`config.mk`:
```
export PLATFORM = ihp-sg13g2
export DESIGN_NAME = dm_cache_ctrl
export DESIGN_NICKNAME = d
export VERILOG_FILES = /design/src/rtl/dm_cache_ctrl.sv
export SDC_FILE = /design/constraint.sdc
export NUM_CORES = 1
export LEC_CHECK = 0
export ABC_AREA = 1
export BUFFER_PORTS_ARGS = -buffer_cell sg13g2_buf_2
export CAP_MARGIN = 25
export CORE_MARGIN = 24
export CORE_UTILIZATION = 41
export DETAILED_ROUTE_END_ITERATION = 8
export GPL_TIMING_DRIVEN = 0
export PLACE_DENSITY_LB_ADDON = 0.2
export SLEW_MARGIN = 5
export SYNTH_ARGS = -nofsm -noshare
export SYNTH_HDL_FRONTEND = slang
export SYNTH_SLANG_ARGS = --single-unit
```
`constraint.sdc`:
```
create_clock -name clk -period 2.4 [get_ports clk]
set_input_delay 0.12 -clock clk [delete_from_list [all_inputs] [get_ports clk]]
set_output_delay 0.12 -clock clk [all_outputs]
set_load 0.01 [all_outputs]
```
`src/rtl/dm_cache_ctrl.sv`:
```
// dm_cache_ctrl: direct-mapped, write-through, no-write-allocate cache
// controller. It serves one processor request at a time. Read hits are
// answered from the local tag/data arrays. Read misses and all writes go to
// main memory over a req/ack handshake.
//
// Ports:
//   clk, reset         clock; synchronous active-high reset
//   rwToMem            processor request code (0 idle, 1 read, 2 write, 3 illegal)
//   addrToMem          processor word address
//   dataToMem          processor write data
//   dataFromMem        read data returned to the processor
//   rdEn / wtEn        one-cycle completion pulses for read / write
//   cacheErr           one-cycle pulse on an illegal request code
//   mem_req/mem_we     main-memory request and direction (held until mem_ack)
//   mem_addr/mem_wdata main-memory address and write data
//   mem_rdata/mem_ack  main-memory read data and one-cycle completion
//   hitCnt/missCnt     saturating read hit/miss counters (CACHE_STATS_EN only)
//
// Optional feature: define CACHE_STATS_EN to add the hitCnt/missCnt outputs.
module dm_cache_ctrl #(
  parameter int ADDRWIDTH    = 16,
  parameter int WORDWIDTH    = 16,
  parameter int INDEXWIDTH   = 4,
  parameter int IOSTATEWIDTH = 2
) (
  input  logic                    clk,
  input  logic                    reset,
  input  logic [IOSTATEWIDTH-1:0] rwToMem,
  input  logic [ADDRWIDTH-1:0]    addrToMem,
  input  logic [WORDWIDTH-1:0]    dataToMem,
  output logic [WORDWIDTH-1:0]    dataFromMem,
  output logic                    rdEn,
  output logic                    wtEn,
  output logic                    cacheErr,
  output logic                    mem_req,
  output logic                    mem_we,
  output logic [ADDRWIDTH-1:0]    mem_addr,
  output logic [WORDWIDTH-1:0]    mem_wdata,
  input  logic [WORDWIDTH-1:0]    mem_rdata,
  input  logic                    mem_ack
`ifdef CACHE_STATS_EN
  ,
  output logic [15:0]             hitCnt,
  output logic [15:0]             missCnt
`endif
);

  localparam int TAGWIDTH = ADDRWIDTH - INDEXWIDTH;
  localparam int LINES    = 1 << INDEXWIDTH;

  localparam logic [IOSTATEWIDTH-1:0] REQ_READ    = IOSTATEWIDTH'(1);
  localparam logic [IOSTATEWIDTH-1:0] REQ_WRITE   = IOSTATEWIDTH'(2);
  localparam logic [IOSTATEWIDTH-1:0] REQ_ILLEGAL = IOSTATEWIDTH'(3);

  typedef enum logic [1:0] {IDLE, RD_MISS, WR_MEM, RESP} state_t;

  state_t                state;
  logic [LINES-1:0]      valid;
  logic [TAGWIDTH-1:0]   tag_arr  [LINES];
  logic [WORDWIDTH-1:0]  data_arr [LINES];

  logic [INDEXWIDTH-1:0] req_index;
  logic [TAGWIDTH-1:0]   req_tag;
  logic                  req_hit;
  logic [INDEXWIDTH-1:0] fill_index;
  logic [TAGWIDTH-1:0]   fill_tag;
  logic                  turnaround;

  always_comb begin
    req_index  = addrToMem[INDEXWIDTH-1:0];
    req_tag    = addrToMem[ADDRWIDTH-1:INDEXWIDTH];
    req_hit    = valid[req_index] && (tag_arr[req_index] == req_tag);
    // The captured miss address is held in mem_addr, so the fill uses it.
    fill_index = mem_addr[INDEXWIDTH-1:0];
    fill_tag   = mem_addr[ADDRWIDTH-1:INDEXWIDTH];
    // The IDLE turnaround cycle is signalled by the pulse registers
    // themselves: while a completion pulse is high the request is not sampled.
    turnaround = rdEn | wtEn | cacheErr;
  end

  always_ff @(posedge clk) begin
    if (reset) begin
      state       <= IDLE;
      valid       <= '0;
      rdEn        <= 1'b0;
      wtEn        <= 1'b0;
      cacheErr    <= 1'b0;
      mem_req     <= 1'b0;
      mem_we      <= 1'b0;
      dataFromMem <= '0;
      mem_addr    <= '0;
      mem_wdata   <= '0;
`ifdef CACHE_STATS_EN
      hitCnt      <= '0;
      missCnt     <= '0;
`endif
    end else begin
      rdEn     <= 1'b0;
      wtEn     <= 1'b0;
      cacheErr <= 1'b0;
      case (state)
        IDLE: begin
          if (!turnaround) begin
            if (rwToMem == REQ_READ) begin
              if (req_hit) begin
                dataFromMem <= data_arr[req_index];
                rdEn        <= 1'b1;
`ifdef CACHE_STATS_EN
                if (hitCnt != '1) hitCnt <= hitCnt + 16'd1;
`endif
              end else begin
                mem_req  <= 1'b1;
                mem_we   <= 1'b0;
                mem_addr <= addrToMem;
                state    <= RD_MISS;
              end
            end else if (rwToMem == REQ_WRITE) begin
              mem_req   <= 1'b1;
              mem_we    <= 1'b1;
              mem_addr  <= addrToMem;
              mem_wdata <= dataToMem;
              if (req_hit) data_arr[req_index] <= dataToMem;
              state     <= WR_MEM;
            end else if (rwToMem == REQ_ILLEGAL) begin
              cacheErr <= 1'b1;
            end
          end
        end
        RD_MISS: begin
          if (mem_ack) begin
            data_arr[fill_index] <= mem_rdata;
            tag_arr[fill_index]  <= fill_tag;
            valid[fill_index]    <= 1'b1;
            dataFromMem          <= mem_rdata;
            mem_req              <= 1'b0;
            rdEn                 <= 1'b1;
            state                <= RESP;
`ifdef CACHE_STATS_EN
            if (missCnt != '1) missCnt <= missCnt + 16'd1;
`endif
          end
        end
        WR_MEM: begin
          if (mem_ack) begin
            mem_req <= 1'b0;
            wtEn    <= 1'b1;
            state   <= RESP;
          end
        end
        RESP:    state <= IDLE;
        default: state <= IDLE;
      endcase
    end
  end

endmodule

```
==> reports/results.txt, run 1 <==
pins over their slew limit = 0
antenna violation net count after detailed routing = 0
WL Metal4 = 20900 um
share of cells above drive strength 1 = 0.213
Starting Density = 0.416
Final Hold Viols = 0
Tmin final = 2600 ps
Die W = 401 um
Synth top cells by count = nand2_1 (730), dfrbpq_1 (519), o21ai_1 (344), nand4_1 (273), nand3_1 (256)
IO Pins = 106
final wirelength = 173000 um
CTS Buf Count = 82
Final Cycle Share = 1.08
vias post-DR = 28693
hold depth = 4
PortBufs = 101
# nets final = 4521
antenna violations before repair = 0
slack of the critical path = -204 ps
placeable core area = 123000 sq um
clk_skew = 26.2 ps
Setup Viol. Count Final = 275
post-synthesis sequential area ratio = 0.498
Setup Crit Path Kind = input port to register
Seq cells post-synth = 519
Tot GR Track Use = 0.135
Routed WL per cell = 38.6 um
P_leak = 3900 nW
status = finished, violations left
final core occ = 0.563
Pwr per Cell Area = 408 nW/um^2
Synth warnings = 1
first-pass GRT wire length = 234000 um
ys flop type = dfrbpq_1
max-fanout violation count = 1
diode count = 0
share of the synthesized area in the top cell type = 0.498
Area Overhead vs Synth = 35.2%
Peak VDD IR = 0.0131 V
worst skew pair latency = 360 ps
area of the multi-input gates = 21200 sq um
DP HPWL = 132000 um
# DRC = 0
Sequential Area = 25400 sq um
overflow left after global routing = 0
Yosys top cell by area = dfrbpq_1
Die ar. = 161000 sq um
RSZ-0062 raised after global routing = true
top post-synthesis cells by area = dfrbpq_1 (50%), nand2_1 (10%), o21ai_1 (6.1%)
clock slew at reported path FFs = 30 ps
Yosys cell types = 30
Metal3 wire length = 71900 um
Crit Path Max Fanout = 8
Final Wtd Congestion = 0.528
Crit path required time = 2630 ps
worst-margin pin slew = 469 ps
Max Cap Violations = 0
Max Fclk = 384 MHz
hold slack = 85.1 ps
most frequent cell after synthesis = nand2_1
CTS Sinks = 519
Final TNS setup = -33160 ps
drt first-iter violations = 2863
Die Y = 401 um
CP arrival = 2840 ps
Fillers = 6555
slew margin rel. = 0.813
Detailed Routing Iterations Pass 1 = 7
vias in the first global route = 26870
Metal2 wire length = 79200 um
Startpoint Class = input port
violated checks = max-fanout violations, negative setup slack
H-tree depth = 4
crit end category = register
row count = 92
CTS tree = built
FF-to-FF path depth = 20
Tap Count = 0
DR vias/cell = 6.40
Root Buffer = buf_16
Max clock buf depth = 3
post-synthesis cell area = 51100 sq um
synthesized area per cell = 15.3 sq um
largest net degree at the start of global routing = 17
cell count after synthesis = 3337
Worst Hold Class = input port to register
cell families after synthesis:
group,after synthesis,synth area share
other,1,0.000142
multiplexers,23,0.00817
AND/OR/NAND/NOR,1742,0.298
XOR/XNOR,2,0.000568
buffers and inverters,523,0.100
AO/OA/AOI/OAI,527,0.0945
flip-flops,519,0.498
worst paths after layout:
check                   from  slack [ps]               end
max             addrToMem[2]        -200  data_arr[10][11]
min             mem_rdata[4]          90    dataFromMem[4]
max reg2reg    tag_arr[0][6]        -130  data_arr[10][11]
min reg2reg  data_arr[12][3]         280   data_arr[12][3]
routing by layer:
| metal | GRT usage | part of all wire |
|---|---|---|
| Metal5 | 0.000212 | 0.0048 |
| Metal4 | 0.0289 | 0.12 |
| Metal3 | 0.205 | 0.42 |
| Metal2 | 0.319 | 0.46 |
layout by cell type (no fill, tap or decap), types with 2 or more instances in the layout:
| cell type | n |
|---|---|
| dfrbpq_1 | 519 |
| buf_4 | 57 |
| inv_1 | 168 |
| nor2b_1 | 12 |
| inv_4 | 4 |
| buf_2 | 224 |
| nor3_1 | 17 |
| nand3_1 | 256 |
| tiehi | 519 |
| a21oi_1 | 166 |
| dlygate4sd3_1 | 31 |
| nand4_1 | 273 |
| nor3_2 | 2 |
| a21o_1 | 3 |
| a21oi_2 | 5 |
| o21ai_1 | 344 |
| mux2_1 | 22 |
| nand3b_1 | 31 |
| nand2_1 | 550 |
| a22oi_1 | 9 |
| nor2_1 | 87 |
| buf_16 | 210 |
| buf_1 | 361 |
| buf_8 | 91 |
| nor2_2 | 10 |
| nand2b_1 | 157 |
| nand2_2 | 345 |
| xnor2_1 | 2 |
| inv_2 | 3 |
layout make-up:
cell class                      instances  share of cell area
Timing Repair Buffer                  541               0.125
Clock inverter                          1           0.0000788
Sequential cell                       519               0.368
Tie cell                              519              0.0545
Inverter                              175              0.0144
Clock buffer                           97              0.0637
Buffer                                336              0.0673
Multi-Input combinational cell       2294               0.307
report_power, final:
part	switching (W)	internal [W]	total, W
registers	0.000545	0.0135	0.0141
clock network	0.00294	0.00586	0.00881
logic	0.00308	0.00220	0.00528
total	0.00657	0.0216	0.0282
timing repair:
action | in CTS | in global routing
pin swaps | 24 | 62
endpoints found under the setup margin | 293 | 347
hold buffers | 28 | 3
hold endpoints to repair | 27 | 3
resized for setup | 390 | 344
setup buffers | 76 | 63
state kept, by name, indices dropped and copies added, names as in the netlist:
name,cells
data_arr,256
tag_arr,192
dataFromMem,16
mem_addr,16
mem_wdata,16
valid,16
state,2
cacheErr,1
mem_req,1
mem_we,1
rdEn,1
wtEn,1
per-stage QoR:
step	total power [W]	cell area, sq um	setup slack (ps)	std cells
after floorplan	0.0165	54800	689	3855
after global placement	0.0180	55700	-541	3956
after detailed placement	0.0184	57800	-2180	4240
after CTS	0.0276	66400	-245	4441
after global routing	0.0289	69100	-386	4482
final	0.0282	69100	-204	4482
critical path: stages:
cell	delay, ps
buf_16	60
buf_16	70
buf_16	80
buf_16	80
buf_16	70
buf_16	70
buf_16	70
o21ai_1	120
a21oi_2	80
nand2_2	40
nand3_1	280
nand3_1	130
nand3_1	130
nor3_2	180
nand3_1	280
buf_4	160
nand2_2	70
buf_16	90
buf_16	70
nand4_1	110
buf_4	140
buf_16	90
buf_16	80
buf_1	80
nand2_2	40
nand2_2	60
Power figures use the tool's default switching activity.
==> run 2: changes to the inputs <==
Clock period 2.4 ns to 2.5 ns, I/O delays scaled along.
==> reports/results.txt, run 2 (same netlist as run 1, synthesis figures left out) <==
status = finished, violations left
violated checks = max-fanout violations, negative setup slack
Metal3 wire length = 71700 um (-0.27%)
commonest non-fill, non-tap cells in the layout = nand2_1 (590), dfrbpq_1 (519), tiehi (519)
Max Cap Violations = 0 (unchanged)
placed insts = 4240 (unchanged)
row count = 92 (unchanged)
vias post-DR = 28558 (-0.47%)
Peak VDD IR = 0.0125 V (-4.6%)
Worst path max stage delay = 290 ps (about the same)
Bufs and invs on worst path = 11 (-3)
final wirelength = 172000 um (-0.65%)
CTS Buf Count = 82 (unchanged)
Worst Hold Class = input port to register
clock slew at reported path FFs = 20 ps (about the same)
DP HPWL = 132000 um (unchanged)
Worst path top cell family by delay = simple AND/OR/NAND/NOR gates
overflow left after global routing = 0 (unchanged)
FF-to-FF path depth = 19 (-5.0%)
WL Metal4 = 20700 um (-0.86%)
Die Y = 401 um (unchanged)
Final Cell Area = 68100 sq um (-1.4%)
Max Fclk = 377 MHz
commonest non-fill, non-tap cell in the layout = nand2_1
placeable core area = 123000 sq um (unchanged)
Detailed Routing Iterations Pass 1 = 5 (-2)
# nets final = 4510 (-0.24%)
max reg flops = 256 (unchanged)
Root Buffer = buf_16
Die ar. = 161000 sq um (unchanged)
Tmin final = 2650 ps
Final Wtd Congestion = 0.528 (unchanged)
Starting Density = 0.416 (unchanged)
first-pass GRT wire length = 235000 um (+0.14%)
Die W = 401 um (unchanged)
Setup Crit Path Kind = input port to register
worst-margin pin slew = 467 ps (-2.09 ps)
slack of the critical path = -150 ps (+53.7 ps)
antenna violation net count after detailed routing = 0 (unchanged)
CP Depth = 26 (unchanged)
slew margin rel. = 0.814 (+0.000832)
Place WS = -2080 ps (+95.0 ps)
P_leak = 3930 nW (+0.76%)
CP arrival = 2880 ps (+40 ps)
CTS Sinks = 519 (unchanged)
Setup Viol. Count Final = 258 (-6.2%)
pins over their slew limit = 0 (unchanged)
Highest Signal Layer = Metal5
Max clock buf depth = 3 (unchanged)
RSZ-0062 raised after global routing = true
Fillers = 6628 (+1.1%)
IO Pins = 106 (unchanged)
Pwr per Cell Area = 394 nW/um^2 (-3.4%)
share of cells above drive strength 1 = 0.200 (-0.0127)
Crit Path Max Fanout = 8 (unchanged)
Startpoint Class = input port
Tap Count = 0 (unchanged)
Tot GR Track Use = 0.135 (+0.000145)
Worst path slowest cell = nand4_1
CTS tree = built
Pwr Total = 0.0268 W (-4.7%)
Metal2 wire length = 78800 um (-0.50%)
Biggest register = data_arr
Final Cycle Share = 1.06
H-tree depth = 4 (unchanged)
max-fanout violation count = 1 (unchanged)
diode count = 0 (unchanged)
Placed Area = 57800 sq um (unchanged)
antenna violations before repair = 0 (unchanged)
hold depth = 4 (unchanged)
worst skew pair latency = 350 ps (about the same)
largest net degree at the start of global routing = 17 (unchanged)
PortBufs = 101 (unchanged)
non-filler instance count after layout = 4471 (-0.25%)
Routed WL per cell = 38.4 um (-0.41%)
Largest regs = data_arr x256, tag_arr x192
Area Overhead vs Synth = 33.4%
crit end category = register
# DRC = 0 (unchanged)
Final Hold Viols = 0 (unchanged)
hold slack = 97.6 ps (+12.5 ps)
drt first-iter violations = 2891 (+0.98%)
DR vias/cell = 6.39 (-0.23%)
clk_skew = 21.8 ps (-4.37 ps)
Crit path required time = 2730 ps (+100 ps)
vias in the first global route = 26892 (+0.082%)
-- run 2: cell type report --
class | instances | area, sq um | share of cell area
Buffer | 338 | 4540 | 0.0667
Clock buffer | 97 | 4400 | 0.0646
Clock inverter | 1 | 5.44 | 0.0000799
Inverter | 175 | 987 | 0.0145
Multi-Input combinational cell | 2294 | 21100 | 0.309
Sequential cell | 519 | 25400 | 0.373
Tie cell | 519 | 3770 | 0.0553
Timing Repair Buffer | 528 | 7920 | 0.116
-- run 2: repair_timing --
action,CTS,global route
resized for setup,416,240
setup endpoints to repair,293,287
hold endpoints to repair,25,5
setup buffers,76,48
hold buffers,26,5
pin swaps,23,50
-- run 2: stage by stage --
stage | setup TNS, ps | util
finish | -19190 | 0.555
global route | -52540 | 0.555
CTS | -13180 | 0.541
detailed placement | -486420 | 0.471
global placement | -64810 | 0.454
floorplan | 0 | -
-- run 2: final timing paths --
| path | slack [ps] | from | end |
|---|---|---|---|
| max | -150 | addrToMem[2] | data_arr[6][13] |
| min | 100 | mem_rdata[4] | dataFromMem[4] |
| max reg2reg | -40 | tag_arr[7][9] | data_arr[6][13] |
| min reg2reg | 280 | data_arr[13][0] | data_arr[13][0] |
-- run 2: tightest hold or removal path: stages --
cell      delay [ps]
buf_2             70
a21oi_1           80
nand2b_1          80
a21oi_1           50
-- run 2: where the power goes --
| group | switching (W) | total, W | internal (W) |
|---|---|---|---|
| Combinational | 0.00292 | 0.00491 | 0.00198 |
| Clock | 0.00280 | 0.00843 | 0.00563 |
| Sequential | 0.000516 | 0.0135 | 0.0130 |
| Total | 0.00624 | 0.0268 | 0.0206 |
-- run 2: layer usage --
| metal | global-route usage | up-vias |
|---|---|---|
| Metal1 | - | 13291 |
| Metal2 | 0.320 | 13459 |
| Metal3 | 0.204 | 1759 |
| Metal4 | 0.0292 | 49 |
| Metal5 | 0.000212 | - |
==> run 3: changes to the inputs <==
--- a/config.mk
+++ b/config.mk
@@ -10,3 +10,3 @@
 export CAP_MARGIN = 25
-export CORE_MARGIN = 24
+export CORE_MARGIN = 25
 export CORE_UTILIZATION = 41
@@ -14,3 +14,3 @@
 export GPL_TIMING_DRIVEN = 0
-export PLACE_DENSITY_LB_ADDON = 0.2
+export PLACE_DENSITY = 0.59
 export SLEW_MARGIN = 5
--- a/constraint.sdc
+++ b/constraint.sdc
@@ -3,2 +3,2 @@
 set_output_delay 0.125 -clock clk [all_outputs]
-set_load 0.01 [all_outputs]
+set_load 0.02 [all_outputs]
==> reports/results.txt, run 3 (same netlist as run 1, synthesis figures left out) <==
placed insts = 4240 (unchanged)
drt first-iter violations = 2690 (-7.0%)
share of cells above drive strength 1 = 0.172 (-0.0280)
Peak VDD IR = 0.0198 V (+59%)
worst skew pair latency = 340 ps (about the same)
pins over their slew limit = 0 (unchanged)
status = finished, violations left
max reg flops = 256 (unchanged)
final core occ = 0.546 (-0.00955)
Die ar. = 162000 sq um (+1.0%)
hold depth = 3 (-1)
Area Overhead vs Synth = 30.9%
violated checks = max-fanout violations, negative setup slack
Final TNS setup = -48470 ps (-29280 ps)
Setup Viol. Count Final = 257 (-0.39%)
Worst path slowest cell = buf_1
row count = 92 (unchanged)
Final Cycle Share = 1.11 (+0.0511)
reg-to-reg slack, setup = -150 ps (-110 ps)
Worst path max stage delay = 320 ps (+30 ps)
P_leak = 3950 nW (+0.47%)
Fillers = 6785 (+2.4%)
reg-to-reg endpoint = data_arr[3][12]
commonest non-fill, non-tap cells in the layout = nand2_1 (708), dfrbpq_1 (519), tiehi (519)
Startpoint Class = input port
slew margin rel. = 0.794 (-0.0195)
RSZ-0062 raised after global routing = true
clk_skew = 9.97 ps (-11.8 ps)
CTS tree = built
Routed WL per cell = 38.5 um (+0.24%)
H-tree depth = 4 (unchanged)
# DRC = 0 (unchanged)
overflow left after global routing = 0 (unchanged)
Tot GR Track Use = 0.134 (-0.000780)
diode count = 0 (unchanged)
R2R Path Start = tag_arr[5][0]
non-filler instance count after layout = 4454 (-0.38%)
antenna violations before repair = 0 (unchanged)
Pwr per Cell Area = 402 nW/um^2 (+2.0%)
Die Y = 403 um (+0.50%)
CTS Buf Count = 82 (unchanged)
Crit Path Max Fanout = 8 (unchanged)
DR vias/cell = 6.36 (-0.49%)
Biggest register = data_arr
Max Fclk = 360 MHz (-4.6%)
Final Wtd Congestion = 0.555 (+5.3%)
PortBufs = 101 (unchanged)
startpoint of the worst hold path = reset
Pwr Total = 0.0269 W (about the same)
Die W = 403 um (+0.50%)
vias post-DR = 28309 (-0.87%)
Bufs and invs on worst path = 10 (-1)
clock slew at reported path FFs = 20 ps (about the same)
Final Hold Viols = 0 (unchanged)
DP HPWL = 135000 um (+2.5%)
Max clock buf depth = 3 (unchanged)
hold path endpoint = dataFromMem[5]
Tap Count = 0 (unchanged)
FF-to-FF path depth = 19 (unchanged)
area of the multi-input gates = 20600 sq um (-2.0%)
first-pass GRT wire length = 234000 um (-0.23%)
IO Pins = 106 (unchanged)
commonest non-fill, non-tap cell in the layout = nand2_1
vias in the first global route = 26779 (-0.42%)
antenna violation net count after detailed routing = 0 (unchanged)
Worst Hold Class = input port to register
CP cell instances = buf_8 > inv_8 > buf_4 > buf_1 > nand3_1 > nand3_1 > nand3_1 > nand2_1 > nand2_1 > nand2_1 > nand3_1 > nor2_2 > nand3_1 > buf_4 > nand2_2 > buf_8 > buf_2 > nand4_1 > buf_4 > buf_4 > buf_8 > nand2_1 > nand2_1
Root Buffer = buf_16
Max Cap Violations = 0 (unchanged)
Crit path required time = 2710 ps (-20 ps)
Place WS = -2090 ps (-3.91 ps)
CP Depth = 23 (-12%)
Largest regs = data_arr x256, tag_arr x192
Starting Density = 0.417 (+0.000567)
crit end category = register
Sequential Area = 25400 sq um (unchanged)
placeable core area = 123000 sq um (-0.14%)
Detailed Routing Iterations Pass 1 = 5 (unchanged)
CP arrival = 2990 ps (+110 ps)
worst-margin pin slew = 516 ps (+49.0 ps)
max-fanout violation count = 1 (unchanged)
final wirelength = 171000 um (-0.14%)
Tmin final = 2780 ps (+128 ps)
Setup Crit Path Kind = input port to register
# nets final = 4493 (-0.38%)
slack of the critical path = -278 ps (-128 ps)
largest net degree at the start of global routing = 17 (unchanged)
Worst path top cell family by delay = simple AND/OR/NAND/NOR gates
CTS Sinks = 519 (unchanged)
-- run 3: changes by cell type in the layout (fill, tap and decap cells not counted), sizes merged --
cell and change:
dlygate4sd3 -8, buf -9
-- run 3: report_power, final --
| group | switching, W | internal (W) |
|---|---|---|
| logic | 0.00301 | 0.00197 |
| clock network | 0.00278 | 0.00563 |
| registers | 0.000493 | 0.0130 |
| total | 0.00628 | 0.0206 |
-- run 3: cell type report --
cell class / count / area share
sequential: 519 / 0.380
multi-input combinational: 2294 / 0.309
timing repair buffer: 508 / 0.105
buffer: 341 / 0.0691
clock buffer: 97 / 0.0658
tie: 519 / 0.0563
inverter: 175 / 0.0148
clock inverter: 1 / 0.0000814
-- run 3: through the flow --
step / hold slack (ps) / instance area (sq um)
2_1_floorplan: 227 / 54800
3_3_place_gp: 275 / 55700
3_5_place_dp: 279 / 57800
4_1_cts: 19.3 / 65600
5_1_grt: 37.2 / 66800
6_report: 89.2 / 66800
-- run 3: how the worst max path moves through the flow --
stage                      start                to  slack (ps)
finish              addrToMem[0]   data_arr[3][12]        -280
global route        addrToMem[2]   data_arr[12][8]        -420
CTS                 addrToMem[2]   data_arr[7][15]        -280
detailed placement  addrToMem[2]  data_arr[14][13]       -2090
global placement    addrToMem[2]   data_arr[7][14]        -480
floorplan           addrToMem[2]   data_arr[9][12]         780
-- run 3: tightest hold or removal path, cell delays in order --
cell and delay, ps:
buf_2 110, buf_1 120, a21oi_1 40
-- run 3: repair_timing --
item	4_1_cts	5_1_grt
setup buffers	79	40
setup endpoints to repair	293	293
resized for setup	342	128
pin swaps	23	52
hold endpoints to repair	22	0
hold buffers	23	0
-- run 3: layer usage --
metal | part of all wire | global-route usage | vias up | routed length (um)
Metal3 | 0.42 | 0.204 | 1601 | 71900
Metal4 | 0.11 | 0.0249 | 53 | 19000
Metal1 | - | - | 13267 | -
Metal5 | 0.0025 | 0.000567 | - | 429
Metal2 | 0.47 | 0.321 | 13388 | 80200
